## src/rtl/spi_master.sv

```systemverilog
// SPI mode-0 master: byte-stream handshake in, MOSI/SCLK/CS out, received bytes on rx_*.
// A frame stays open across bytes until one is flagged last; the next byte may be queued late in the current one.
module spi_master #(
    parameter int CLK_DIV = 4
) (
    input  logic       clk_i,
    input  logic       rst_n_i,
    input  logic       byte_vld_i,
    input  logic [7:0] byte_data_i,
    input  logic       byte_last_i,
    output logic       byte_rdy_o,
    output logic       rx_vld_o,
    output logic [7:0] rx_data_o,
    output logic       busy_o,
    output logic       spi_sclk_o,
    output logic       spi_mosi_o,
    output logic       spi_cs_n_o,
    input  logic       spi_miso_i
);

    typedef enum logic [1:0] {IDLE, XFER, WAIT, HOLD} state_t;

    localparam logic [7:0] DIV_LAST = 8'(CLK_DIV - 1);

    state_t     state_q;
    logic [7:0] divCnt_q;
    logic [2:0] bitCnt_q;
    logic [7:0] shift_q;
    logic       sclk_q;
    logic       mosi_q;
    logic       csN_q;
    logic       rdy_q;
    logic       rxVld_q;
    logic [7:0] rxData_q;
    logic       rxPend_q;
    logic       last_q;
    logic [7:0] nxtData_q;
    logic       nxtLast_q;
    logic       nxtVld_q;
    logic       guard_q;

    logic       tick;
    logic       accept;
    logic       rise;
    logic       fall;
    logic [7:0] divCnt_d;
    logic [2:0] bitCnt_d;

    assign tick     = (divCnt_q == DIV_LAST);
    assign divCnt_d = tick ? 8'd0 : divCnt_q + 8'd1;
    assign bitCnt_d = bitCnt_q + 3'd1;
    assign accept   = byte_vld_i && rdy_q;
    assign rise     = (state_q == XFER) && tick && !sclk_q;
    assign fall     = (state_q == XFER) && tick && sclk_q;

    // The shift register doubles as TX source and RX sink: MISO enters at bit 0 on each
    // rising edge while the outgoing bit is copied to MOSI on the following falling edge.
    always_ff @(posedge clk_i) begin
        if (!rst_n_i) begin
            state_q   <= IDLE;
            divCnt_q  <= 8'd0;
            bitCnt_q  <= 3'd0;
            shift_q   <= 8'd0;
            sclk_q    <= 1'b0;
            mosi_q    <= 1'b0;
            csN_q     <= 1'b1;
            rdy_q     <= 1'b0;
            rxVld_q   <= 1'b0;
            rxData_q  <= 8'd0;
            rxPend_q  <= 1'b0;
            last_q    <= 1'b0;
            nxtData_q <= 8'd0;
            nxtLast_q <= 1'b0;
            nxtVld_q  <= 1'b0;
            guard_q   <= 1'b0;
        end else begin
            rxVld_q  <= 1'b0;
            rxPend_q <= 1'b0;
            if (rxPend_q) begin
                rxVld_q  <= 1'b1;
                rxData_q <= shift_q;
            end

            case (state_q)
                IDLE: begin
                    if (guard_q) begin
                        divCnt_q <= divCnt_d;
                        if (tick) begin
                            guard_q <= 1'b0;
                            rdy_q   <= 1'b1;
                        end
                    end else if (accept) begin
                        state_q  <= XFER;
                        csN_q    <= 1'b0;
                        divCnt_q <= 8'd0;
                        bitCnt_q <= 3'd0;
                        rdy_q    <= 1'b0;
                        shift_q  <= byte_data_i;
                        mosi_q   <= byte_data_i[7];
                        last_q   <= byte_last_i;
                    end else begin
                        rdy_q <= 1'b1;
                    end
                end

                XFER: begin
                    divCnt_q <= divCnt_d;
                    if (accept) begin
                        nxtData_q <= byte_data_i;
                        nxtLast_q <= byte_last_i;
                        nxtVld_q  <= 1'b1;
                        rdy_q     <= 1'b0;
                    end else if (rxPend_q && !last_q && !nxtVld_q) begin
                        rdy_q <= 1'b1;
                    end

                    if (rise) begin
                        sclk_q   <= 1'b1;
                        shift_q  <= {shift_q[6:0], spi_miso_i};
                        bitCnt_q <= bitCnt_d;
                        rxPend_q <= (bitCnt_q == 3'd7);
                    end

                    // bitCnt has wrapped to 0 only on the 8th falling edge of a byte
                    if (fall) begin
                        sclk_q <= 1'b0;
                        if (bitCnt_q != 3'd0) begin
                            mosi_q <= shift_q[7];
                        end else begin
                            nxtVld_q <= 1'b0;
                            rdy_q    <= 1'b0;
                            if (accept) begin
                                shift_q <= byte_data_i;
                                mosi_q  <= byte_data_i[7];
                                last_q  <= byte_last_i;
                            end else if (nxtVld_q) begin
                                shift_q <= nxtData_q;
                                mosi_q  <= nxtData_q[7];
                                last_q  <= nxtLast_q;
                            end else if (last_q) begin
                                state_q <= HOLD;
                                mosi_q  <= 1'b0;
                            end else begin
                                state_q <= WAIT;
                                rdy_q   <= 1'b1;
                            end
                        end
                    end
                end

                WAIT: begin
                    if (accept) begin
                        state_q  <= XFER;
                        divCnt_q <= 8'd0;
                        rdy_q    <= 1'b0;
                        shift_q  <= byte_data_i;
                        mosi_q   <= byte_data_i[7];
                        last_q   <= byte_last_i;
                    end
                end

                HOLD: begin
                    divCnt_q <= divCnt_d;
                    if (tick) begin
                        state_q <= IDLE;
                        csN_q   <= 1'b1;
                        guard_q <= 1'b1;
                    end
                end

                default: state_q <= IDLE;
            endcase
        end
    end

    assign byte_rdy_o = rdy_q;
    assign rx_vld_o   = rxVld_q;
    assign rx_data_o  = rxData_q;
    assign busy_o     = (state_q != IDLE);
    assign spi_sclk_o = sclk_q;
    assign spi_mosi_o = mosi_q;
    assign spi_cs_n_o = csN_q;

endmodule

```

## config.mk

```make
export PLATFORM = asap7
export DESIGN_NAME = spi_master
export DESIGN_NICKNAME = d
export VERILOG_FILES = /design/src/rtl/spi_master.sv
export SDC_FILE = /design/constraint.sdc
export NUM_CORES = 1
export LEC_CHECK = 0
export ABC_AREA = 1
export BUFFER_PORTS_ARGS = -buffer_cell BUFx2_ASAP7_75t_R
export CAP_MARGIN = 5
export CORE_ASPECT_RATIO = 2
export CORE_MARGIN = 1.5
export CORE_UTILIZATION = 62
export CORNER = BC
export CTS_BUF_LIST = BUFx4_ASAP7_75t_R BUFx8_ASAP7_75t_R
export DETAILED_ROUTE_END_ITERATION = 10
export PLACE_DENSITY = 0.95
export SLEW_MARGIN = 20
export SYNTH_ARGS = -nofsm -noshare
export SYNTH_HDL_FRONTEND = slang
export SYNTH_SLANG_ARGS = --single-unit
```

## constraint.sdc

```tcl
# times in ps, capacitances in fF
create_clock -name clk_i -period 230 [get_ports clk_i]
set_input_delay 46 -clock clk_i [delete_from_list [all_inputs] [get_ports clk_i]]
set_output_delay 46 -clock clk_i [all_outputs]
set_load 10 [all_outputs]
```

* Yosys cells after proc, flatten, opt, wreduce, memory -nomap -nowiden *
Index checks and enable logic that the tools add are counted.

storage, ports and cells
  bits of input ports = 13
  output and inout port bits = 14
  flip-flop bits (word level) = 47
  logic and storage cells = 126

cells by class
  add/subtract/negate cells = 2
  multiplexer cells = 63
  equal/unequal tests = 17
  reductions and logical operators = 28

operator list
  kind                                                                     count
  8-bit 2-to-1 mux                                                         10
  8-bit one-hot mux with 3 select lines                                    2
  1-bit 2-to-1 mux                                                         34
  2-bit inequality test, second input constant                             9
  2-bit 2-to-1 mux                                                         7
  4-bit AND reduction                                                      3
  3-bit 2-to-1 mux                                                         3
  1-bit one-hot mux with 3 select lines                                    3
  8-bit by 1-bit adder with 8-bit output, second input constant            1
  8-bit by 2-bit equality test with 1-bit output, second input constant    1
  2-bit one-hot mux with 4 select lines                                    1
  2-bit AND reduction                                                      4
  2-bit nonzero test                                                       4
  1-bit logical AND                                                        6
  3-bit inequality test, second input constant                             2
  3-bit one-hot mux with 2 select lines                                    1
  3-bit AND reduction                                                      2
  6-bit AND reduction                                                      1
  3-bit nonzero test                                                       2
  5-bit by 4-bit inequality test with 1-bit output, second input constant  1
  5-bit AND reduction                                                      1
  2-bit equality test, second input constant                               2
  1-bit one-hot mux with 2 select lines                                    2
  3-bit by 1-bit adder with 3-bit output, second input constant            1
  5 further kinds                                                          7

* Depth between registers and ports, before layout *
Gate-level depths: netlist of the first run.

  depth in word-level cells = 9
  depth in mapped cells = 10

* Worst setup path before layout of the first run *
OpenSTA, ideal clock, no wires.

  path kind = register -> register
  from = reg rdy_q (netlist: byte_rdy_o)
  to = reg divCnt_q[2]
  period minus slack after synthesis = 196.7 ps
  required time = 219.9 ps
  setup time = 10.1 ps
  path buffers = 1
  stages on the path, launching flop included = 9
  setup slack = 33.3 ps
  arrival = 186.6 ps
  cell sequence = DFFHQNx1 > INVx2 > NAND2x2 > INVx1 > BUFx3 > NOR2x1 > NAND2x1 > OAI21x1 > OA211x2

between the ends
  cells in the longest elaborated chain, start to end = 4

RTL lines
  what                                       line  RTL
  start, declared                            32    logic rdy_q;
  start signal, assigned                     67    rdy_q <= 1'b0;
  start signal, assigned                     90    rdy_q <= 1'b1;
  start signal, assigned                     97    rdy_q <= 1'b0;
  1-bit logical AND (*)                      52    assign accept = byte_vld_i && rdy_q;
  8-bit 2-to-1 mux (*)                       -
  8-bit 2-to-1 mux                           -
  8-bit one-hot mux with 3 select lines (*)  -
  end signal, assigned                       87    divCnt_q <= divCnt_d;
  end signal, assigned                       107   divCnt_q <= divCnt_d;
  end signal, assigned                       163   divCnt_q <= divCnt_d;
  end, declared                              26    logic [7:0] divCnt_q;

Mark *: on every way between the ends. The rest lies on a longest branch, timed or not.
A chain may end at the register's enable or synchronous reset.

* Final worst setup path of the first run *
  from = reg sclk_q (netlist: spi_sclk_o)
  to = out spi_sclk_o

RTL lines
  what                    line  RTL
  start, declared         29    logic sclk_q;
  start signal, assigned  64    sclk_q <= 1'b0;
  start signal, assigned  118   sclk_q <= 1'b1;
  start signal, assigned  126   sclk_q <= 1'b0;
  end, declared           15    output logic spi_sclk_o,

No word-level cell between the ends.

==> results.py, run 1 <==
metrics = {
    "clock_network": {
        "cts_setup_buffers": 0,
        "numClockSinks": 47,
        "cts_tree": "done",
        "htreeDepth": 2,
        "postCtsResizedCells": 0,
        "cts_inserted_buffers": 5,
        "cts.clk_slew.worst_paths_ps": 20,
        "cts_hold_buffers": 0,
        "clock_path_buffers": 2,
        "cts-root-buf": "BUFx4",
        "clock_latency_ps": 43,
    },
    "yosys": {
        "synth_common_cells": "52 x INVx1, 47 x DFFHQNx1, 37 x NAND2x1",
        "syn_inst": 369,
        "ys_types": 29,
        "syn_nets": 382,
        "avgSynthCellArea_sq_um": 0.119,
        "synth.top_cell.area_share_pct": 31.2,
        "yosysWarningCount": 1,
        "synth_seq_cells": 47,
        "syn_area_sq_um": 44.0,
        "yosysTopAreaCell": "DFFHQNx1",
        "async_flop_share_pct": 0,
        "synth_ff_type": "DFFHQNx1",
        "post-synth-top-count-cell": "INVx1",
        "synth_area_leaders": "DFFHQNx1 31%, NAND2x1 7.4%, AOI21x1 6.6%",
        "ys_seq_area_share_pct": 31.2,
    },
    "sta": {
        "setup_violations": 0,
        "slew_headroom_pct": 64.3,
        "period_minus_slack_ps": 215,
        "rsz0062_at_grt": "no",
        "clock_skew_ps": 2.87,
        "hold_viol_final": 0,
        "drv_slew": 0,
        "fin_crit_sh_pct": 93.4,
        "max_freq_mhz": 4650,
        "final.setup.tns_ps": 0,
        "worst_pin_slew_ps": 114,
    },
    "setup_path": {
        "path_delay_family": "buffers and inverters",
        "cp-end-kind": "output port",
        "crit_type": "flip-flop to output port",
        "cp_slowest_stage_delay_ps": 40,
        "r2r-start": "divCnt_q[0]",
        "cp.required_ps": 184,
        "r2r_slack_ps": 20,
        "worstPathCellList": "INVx1 > BUFx3 > BUFx2",
        "ff2ff_path_depth": 8,
        "slowest_stage": "DFFHQNx1",
        "crit_fanout": 9,
        "cp-start-kind": "flip-flop",
        "critPathBufInv": 3,
        "r2r-end": "shift_q[2]",
        "crit_arrival_ps": 169,
    },
    "pwr": {
        "total_leakage_power_nw": 29.6,
        "seqPwrFrac_pct": 48.5,
        "ir_worst_vdd_v": 0.00454,
        "intPower_mw": 0.478,
        "powerDensity_nw_per_um2": 14700,
        "p_switching_mw": 0.239,
        "p_sw_share_pct": 33.3,
        "power_frac_clock_pct": 22.7,
        "share_comb_of_total_power_pct": 28.8,
    },
    "final_layout": {
        "stdcell_count": 483,
        "area_growth_syn_to_layout_pct": 10.5,
        "layout-drive-gt1-share_pct": 31.0,
        "fillers": 372,
        "antenna_cells": 0,
        "ff_latch_area_sq_um": 13.7,
        "multi_input_area_sq_um": 26.1,
        "nets": 410,
    },
    "route": {
        "firstDrtPassIters": 4,
        "wire_per_inst_um": 1.55,
        "num_vias": 3008,
        "drt_iter0_markers": 34,
        "wl_um": 748,
        "routed_via_density": 6.23,
        "drc_errors": 0,
        "ant_nets": 0,
    },
    "grt": {
        "grt_pass1_wl_um": 1300,
        "grt-ovfl-total": 0,
        "grt_max_degree": 34,
        "grt_pass1_vias": 2977,
        "grt_use_total_pct": 7.36,
    },
    "floorplanning": {
        "die_y_um": 14.9,
        "io_pins": 27,
        "fp.dieArea_sq_um": 134,
        "num_rows": 43,
        "die_x_um": 8.96,
        "core_area_sq_um": 69.0,
        "initial_core_util_pct": 63.8,
    },
    "hold_path": {
        "hold_path_class": "input port to flip-flop",
        "hold_end": "nxtData_q[7]",
        "min_from": "byte_data_i[7]",
        "hold_depth": 3,
    },
    "placement": {
        "dp_hpwl_um": 615,
        "port_buffers": 26,
        "dp_cells": 476,
        "gp_congestion": 0.499,
    },
    "run_status": {
        "outcome": "finished, final reports clean",
    },
    "job": {
        "cap_violations": 0,
    },
}
[worst reg2reg max path: stages (launching register included)]
cell and delay [ps]:
DFFHQNx1 49, NOR2x2 18, NAND2x1 25, NOR2x2 22, NAND3x1 23, NOR3x2 26, NOR2x1 16, OAI21x1 9
AOI21x1 9
[final cells by class]
type                            instances  area share, %
Sequential cell                        47           28.2
Clock buffer                            6           1.26
Multi-Input combinational cell        247           53.7
Tap cell                               86           5.16
Inverter                               58           5.52
Timing Repair Buffer                   38           6.06
Clock inverter                          1          0.150
[routing by layer]
layer,up-vias,track usage (%),wire (um)
M1,1268,-,-
M5,0,2.50,24
M6,0,0,0
M2,1616,13.1,229
M7,-,0,0
M3,102,17.5,446
M4,22,1.91,48
[worst max path at each step]
stage | start | endpoint | slack (ps) | cells after the start
2_1_floorplan | byte_rdy_o | divCnt_q[2] | 33 | 8
3_3_place_gp | state_q[1] | shift_q[7] | 27 | 7
3_5_place_dp | state_q[0] | last_q | 23 | 6
4_1_cts | spi_sclk_o | spi_sclk_o | 15 | 3
5_1_grt | spi_sclk_o | spi_sclk_o | 9 | 3
6_report | spi_sclk_o | spi_sclk_o | 15 | 3
[logic make-up after synthesis]
logic type      count (synthesis)  synth area share [%]
simple gates                  125                  29.4
buf+inv                        75                  9.51
compound gates                122                  30.0
flops                          47                  31.2
[cells in the final DEF, fill, tap and decap left out, types with 2 or more instances in the layout]
| cell | Yosys | final |
|---|---|---|
| INVx1 | 52 | 52 |
| DFFHQNx1 | 47 | 47 |
| NAND2x1 | 37 | 37 |
| NOR2x1 | 32 | 32 |
| AO21x1 | 27 | 27 |
| BUFx2 | 11 | 26 |
| AOI21x1 | 25 | 25 |
| OA21x2 | 24 | 24 |
| OA211x2 | 22 | 22 |
| OAI21x1 | 20 | 20 |
| AND3x1 | 16 | 16 |
| BUFx3 | 2 | 12 |
| AND2x2 | 11 | 11 |
| NOR3x1 | 9 | 9 |
| NOR2x2 | 6 | 6 |
| BUFx4 | 0 | 6 |
| INVx2 | 4 | 4 |
| NAND2x2 | 3 | 3 |
| OR2x2 | 3 | 3 |
| INVx4 | 2 | 2 |
| NAND3x1 | 2 | 2 |
| NOR3x2 | 2 | 2 |
| AND4x1 | 2 | 2 |
| AO22x1 | 2 | 2 |
[state kept, by name, summed over array words and instances, names as in the netlist]
signal      count
spi_mosi_o      1
nxtData_q       8
byte_rdy_o      1
divCnt_q        8
rx_vld_o        1
spi_sclk_o      1
state_q         2
last_q          1
nxtVld_q        1
shift_q         8
rx_data_o       8
spi_cs_n_o      1
nxtLast_q       1
rxPend_q        1
bitCnt_q        3
guard_q         1
[per-stage QoR]
step                hold slack (ps)  cell area [sq um]  power (mW)  util, %  worst slack [ps]
finish                         18.2               48.6       0.716     70.5              15.2
global route                   17.1               48.6       0.737     70.5              9.14
CTS                            17.8               48.6       0.717     70.5              14.9
detailed placement             46.8               47.9       0.565     69.5              22.6
global placement               45.7               47.9       0.562     69.5              26.6
floorplan                      44.5               44.0       0.540        -              33.3
[power groups by stage]
stage | clock network (mW) | registers (mW) | logic, mW
final | 0.163 | 0.347 | 0.206
after global routing | 0.174 | 0.348 | 0.214
after CTS | 0.163 | 0.348 | 0.206
after detailed placement | 0 | 0.360 | 0.205
after global placement | 0 | 0.359 | 0.203
after floorplan | 0 | 0.356 | 0.184
Power figures use the tool's default switching activity.
==> inputs of run 2 (changes only) <==
- PLACE_DENSITY: 0.95 -> 0.84
- SLEW_MARGIN: 20 -> not set
==> run 2 against run 1 <==
Combinational power shrank 2%. Utilization shrank 0.13 points. Clock power up 6%. Critical path depth up 5. Fmax shrank 2.2%. Clock skew down 0.20 ps. Sequential power is essentially flat. Worst hold slack improved by 2.6 ps. Flip-flop and latch count stayed put. Critical endpoint is now shift_q[1].
==> results.py, run 2 (synthesis gave the netlist of run 1 again) <==
metrics = {
    "pwr": {
        "powerDensity_nw_per_um2": 14900,
        "total_leakage_power_nw": 29.4,
        "ir_worst_vdd_v": 0.00472,
    },
    "clock_network": {
        "cts_tree": "done",
        "postCtsResizedCells": 0,
        "cts_inserted_buffers": 5,
        "cts-root-buf": "BUFx4",
        "cts.clk_slew.worst_paths_ps": 20,
        "clock_path_buffers": 2,
        "clock_latency_ps": 43,
        "numClockSinks": 47,
        "htreeDepth": 2,
        "cts_setup_buffers": 0,
        "cts_hold_buffers": 0,
    },
    "floorplanning": {
        "num_rows": 43,
        "initial_core_util_pct": 63.8,
        "die_x_um": 8.96,
        "fp.dieArea_sq_um": 134,
        "die_y_um": 14.9,
        "core_area_sq_um": 69.0,
        "io_pins": 27,
    },
    "hold_path": {
        "hold_path_class": "input port to flip-flop",
        "min_from": "byte_data_i[7]",
    },
    "sta": {
        "hold_viol_final": 0,
        "setup_violations": 0,
        "rsz0062_at_grt": "no",
        "period_minus_slack_ps": 220,
        "max_freq_mhz": 4550,
        "worst_pin_slew_ps": 116,
        "slew_headroom_pct": 63.7,
        "fin_crit_sh_pct": 95.5,
        "final.setup.tns_ps": 0,
        "drv_slew": 0,
        "clock_skew_ps": 2.66,
    },
    "grt": {
        "grt-ovfl-total": 0,
        "grt_pass1_wl_um": 1260,
        "grt_max_degree": 34,
        "grt_pass1_vias": 2904,
        "grt_use_total_pct": 7.15,
    },
    "setup_path": {
        "crit_arrival_ps": 251,
        "cp-startpoint": "state_q[0]",
        "crit_type": "flip-flop to flip-flop",
        "path_delay_family": "simple AND/OR/NAND/NOR gates",
        "cp-start-kind": "flip-flop",
        "crit_fanout": 8,
        "worstPathCellList": "NOR2x2 > INVx4 > NOR3x2 > AOI21x1 > NOR2x1 > NOR2x1 > OAI21x1 > AOI21x1",
        "slowest_stage": "DFFHQNx1",
        "cp_slowest_stage_delay_ps": 65,
        "critPathBufInv": 1,
        "cp.required_ps": 261,
        "cp-end-kind": "flip-flop",
        "r2r-start": "state_q[0]",
    },
    "run_status": {
        "outcome": "finished, final reports clean",
    },
    "route": {
        "wl_m4_um": 55,
        "ant_nets": 0,
        "firstDrtPassIters": 4,
        "wl_um": 747,
        "m3WireLength_um": 433,
        "wire_per_inst_um": 1.55,
        "wl_m2_um": 229,
        "drc_errors": 0,
        "routed_via_density": 6.21,
        "num_vias": 2992,
        "drt_iter0_markers": 43,
    },
    "final_layout": {
        "layout-drive-gt1-share_pct": 30.8,
        "fillers": 375,
        "antenna_cells": 0,
        "final_cell_mix": "52 x INVx1, 47 x DFFHQNx1, 37 x NAND2x1",
        "nets": 408,
        "fin_area_sq_um": 48.5,
        "area_growth_syn_to_layout_pct": 10.3,
        "multi_input_area_sq_um": 26.1,
        "ff_latch_area_sq_um": 13.7,
        "final_common_cell": "INVx1",
    },
    "job": {
        "cap_violations": 0,
    },
    "placement": {
        "gp_congestion": 0.538,
        "placed_area_sq_um": 47.8,
        "port_buffers": 26,
        "dp_hpwl_um": 613,
    },
}
-- run 2: cell types whose count changed in the layout (fill, tap and decap cells not counted), sizes merged --
cell / change
BUF: -1
-- run 2: path summary, 6_finish.rpt --
check / to / slack, ps / depth (start not counted)
setup / recovery: shift_q[1] / 10 / 8
hold / removal: nxtData_q[7] / 21 / 3
setup reg to reg: shift_q[1] / 10 / 8
hold reg to reg: spi_mosi_o / 47 / 3
-- run 2: per-stage QoR --
step	std cells	util (%)	worst slack, ps	power [mW]	hold WS, ps
2_1_floorplan	369	-	33.3	0.540	44.5
3_3_place_gp	474	69.3	15.5	0.561	45.8
3_5_place_dp	474	69.3	10.6	0.564	46.9
4_1_cts	482	70.4	14.3	0.726	20.9
5_1_grt	482	70.4	4.86	0.745	20.0
6_report	482	70.4	10.3	0.724	20.8
-- run 2: area by class of cell --
class                           count  area share (%)
Multi-Input combinational cell    247            53.8
Sequential cell                    47            28.2
Timing Repair Buffer               36            5.71
Inverter                           58            5.53
Tap cell                           86            5.17
Clock buffer                        7            1.47
Clock inverter                      1           0.120
-- run 2: routing by layer --
layer | track usage, % | up-vias | part of all wire (%)
M1 | - | 1266 | -
M2 | 12.7 | 1568 | 31
M3 | 16.9 | 132 | 58
M4 | 1.81 | 26 | 7.4
M5 | 2.77 | 0 | 3.7
M6 | 0 | 0 | 0
M7 | 0 | - | 0
-- run 2: power by group --
part           switching, mW  total [mW]  internal [mW]
sequential            0.0194       0.350          0.331
clock                 0.0982       0.173         0.0743
combinational          0.121       0.202         0.0810
-- run 2: worst min-delay path, stage by stage --
cell	delay, ps
BUFx2	10
INVx1	11
AOI21x1	9
==> inputs of run 3 (changes only) <==
- ABC_CLOCK_PERIOD_IN_PS: not set -> 230
- CORE_UTILIZATION: 62 -> 55
- PLACE_DENSITY: 0.84 -> 0.76
==> run 3 against run 2 <==
Clock power decreased by 7%. Fmax increased by 0.82%. Flip-flop and latch count unchanged. Cell area increased by 0.27%. Non-clock buffer count unchanged. Register-to-register slack improved by 2 ps. Sequential share of layout area decreased by 0.076 points. Clock skew increased by 0.12 ps. Die area increased by 9.2%. Worst hold slack got worse by 0.48 ps. Via count decreased by 1.9%. Power decreased by 1.5%. Critical endpoint is now shift_q[2]. Largest power group unchanged.
==> results.py, run 3 (synthesis gave the netlist of run 1 again) <==
metrics = {
    "run_status": {
        "outcome": "finished, final reports clean",
    },
    "hold_path": {
        "hold_depth": 3,
        "min_from": "byte_data_i[7]",
        "hold_end": "nxtData_q[7]",
        "hold_path_class": "input port to flip-flop",
    },
    "sta": {
        "worst_pin_slew_ps": 117,
        "hold_viol_final": 0,
        "drv_slew": 0,
        "slew_headroom_pct": 63.5,
        "max_freq_mhz": 4590,
        "clock_skew_ps": 2.78,
        "setup_violations": 0,
        "period_minus_slack_ps": 218,
        "final.setup.tns_ps": 0,
        "fin_crit_sh_pct": 94.8,
        "rsz0062_at_grt": "no",
    },
    "route": {
        "drt_iter0_markers": 27,
        "drc_errors": 0,
        "num_vias": 2934,
        "wire_per_inst_um": 1.59,
        "wl_um": 775,
        "ant_nets": 0,
        "firstDrtPassIters": 3,
        "routed_via_density": 6.02,
    },
    "setup_path": {
        "r2r-end": "shift_q[2]",
        "slowest_stage": "DFFHQNx1",
        "cp_slowest_stage_delay_ps": 64,
        "crit_type": "flip-flop to flip-flop",
        "ff2ff_path_depth": 8,
        "worstPathCellList": "NOR2x2 > INVx4 > NOR3x2 > AOI21x1 > NOR2x1 > NOR2x1 > OAI21x1 > AOI21x1",
        "crit_arrival_ps": 249,
        "r2r_slack_ps": 12,
        "crit_fanout": 8,
        "cp-end-kind": "flip-flop",
        "r2r-start": "state_q[0]",
        "cp-start-kind": "flip-flop",
        "cp.required_ps": 261,
    },
    "grt": {
        "grt_max_degree": 34,
        "grt_pass1_vias": 3007,
        "grt_pass1_wl_um": 1350,
        "grt-ovfl-total": 0,
        "grt_use_total_pct": 6.99,
    },
    "floorplanning": {
        "die_x_um": 9.32,
        "io_pins": 27,
        "core_area_sq_um": 77.8,
        "die_y_um": 15.6,
        "initial_core_util_pct": 56.5,
        "num_rows": 46,
        "fp.dieArea_sq_um": 146,
    },
    "pwr": {
        "ir_worst_vdd_v": 0.00366,
        "total_leakage_power_nw": 29.5,
        "powerDensity_nw_per_um2": 14700,
    },
    "job": {
        "cap_violations": 0,
    },
    "final_layout": {
        "final_cell_mix": "52 x INVx1, 47 x DFFHQNx1, 37 x NAND2x1",
        "fin_util_pct": 62.6,
        "final_common_cell": "INVx1",
        "area_growth_syn_to_layout_pct": 10.6,
        "antenna_cells": 0,
        "layout-drive-gt1-share_pct": 30.6,
        "fillers": 464,
        "nets": 408,
    },
    "clock_network": {
        "cts_hold_buffers": 0,
        "cts.clk_slew.worst_paths_ps": 20,
        "clock_latency_ps": 44,
        "cts_inserted_buffers": 5,
        "cts_setup_buffers": 0,
        "cts_tree": "done",
        "cts-root-buf": "BUFx4",
        "numClockSinks": 47,
        "clock_path_buffers": 2,
        "htreeDepth": 2,
        "postCtsResizedCells": 0,
    },
    "placement": {
        "port_buffers": 26,
        "gp_congestion": 0.550,
        "dp_hpwl_um": 628,
    },
}
[run 3: cell types whose count changed in the layout (fill, tap and decap cells not counted)]
| cell | change |
|---|---|
| BUFx3 | -1 |
| BUFx6f | +1 |
| INVx5 | +1 |
| BUFx4 | -2 |
[run 3: routing by layer]
layer	track usage [%]	up-vias	wire length (um)	share of wire (%)
M1	-	1264	-	-
M2	12.6	1546	252	33
M3	16.3	99	448	58
M4	1.67	25	41	5.3
M5	2.92	0	32	4.1
M6	0	0	0	0
M7	0	-	0	0
[run 3: how the worst max path moves through the flow]
stage / from / endpoint / slack, ps / depth (start not counted)
after global routing: state_q[0] / shift_q[0] / 5 / 8
after detailed placement: state_q[0] / bitCnt_q[1] / 10 / 7
after CTS: state_q[1] / busy_o / 13 / 3
final: state_q[0] / shift_q[2] / 12 / 8
after floorplan: byte_rdy_o / divCnt_q[2] / 33 / 8
after global placement: state_q[0] / bitCnt_q[1] / 15 / 7
[run 3: power by group]
group | switching, mW | internal, mW
Sequential | 0.0195 | 0.330
Combinational | 0.121 | 0.0817
Clock | 0.103 | 0.0576
[run 3: per-stage QoR]
step                      power [mW]  worst slack, ps  hold WS [ps]  std cells  cell area [sq um]
after detailed placement       0.565             10.1          46.3        480               48.0
after global placement         0.563             15.1          45.9        480               48.0
final                          0.713             12.0          20.3        487               48.7
after global routing           0.734             5.22          18.9        487               48.7
after CTS                      0.717             13.4          19.5        487               48.7
after floorplan                0.540             33.3          44.5        369               44.0
[run 3: layout make-up]
class,instances,area [sq um],share of cell area (%)
multi-input cells,247,26.1,53.6
repair buffers,36,2.83,5.81
well taps,92,2.68,5.51
inverters,58,2.68,5.51
flip-flops and latches,47,13.7,28.2
clock inverters,2,0.160,0.330
clock buffers,5,0.510,1.05
[run 3: critical path: cells and delay by family, from the launching register on]
kind,cells,cell delay (ps)
simple gates,4,82
buf+inv,1,20
compound gates,3,32
flops,1,64
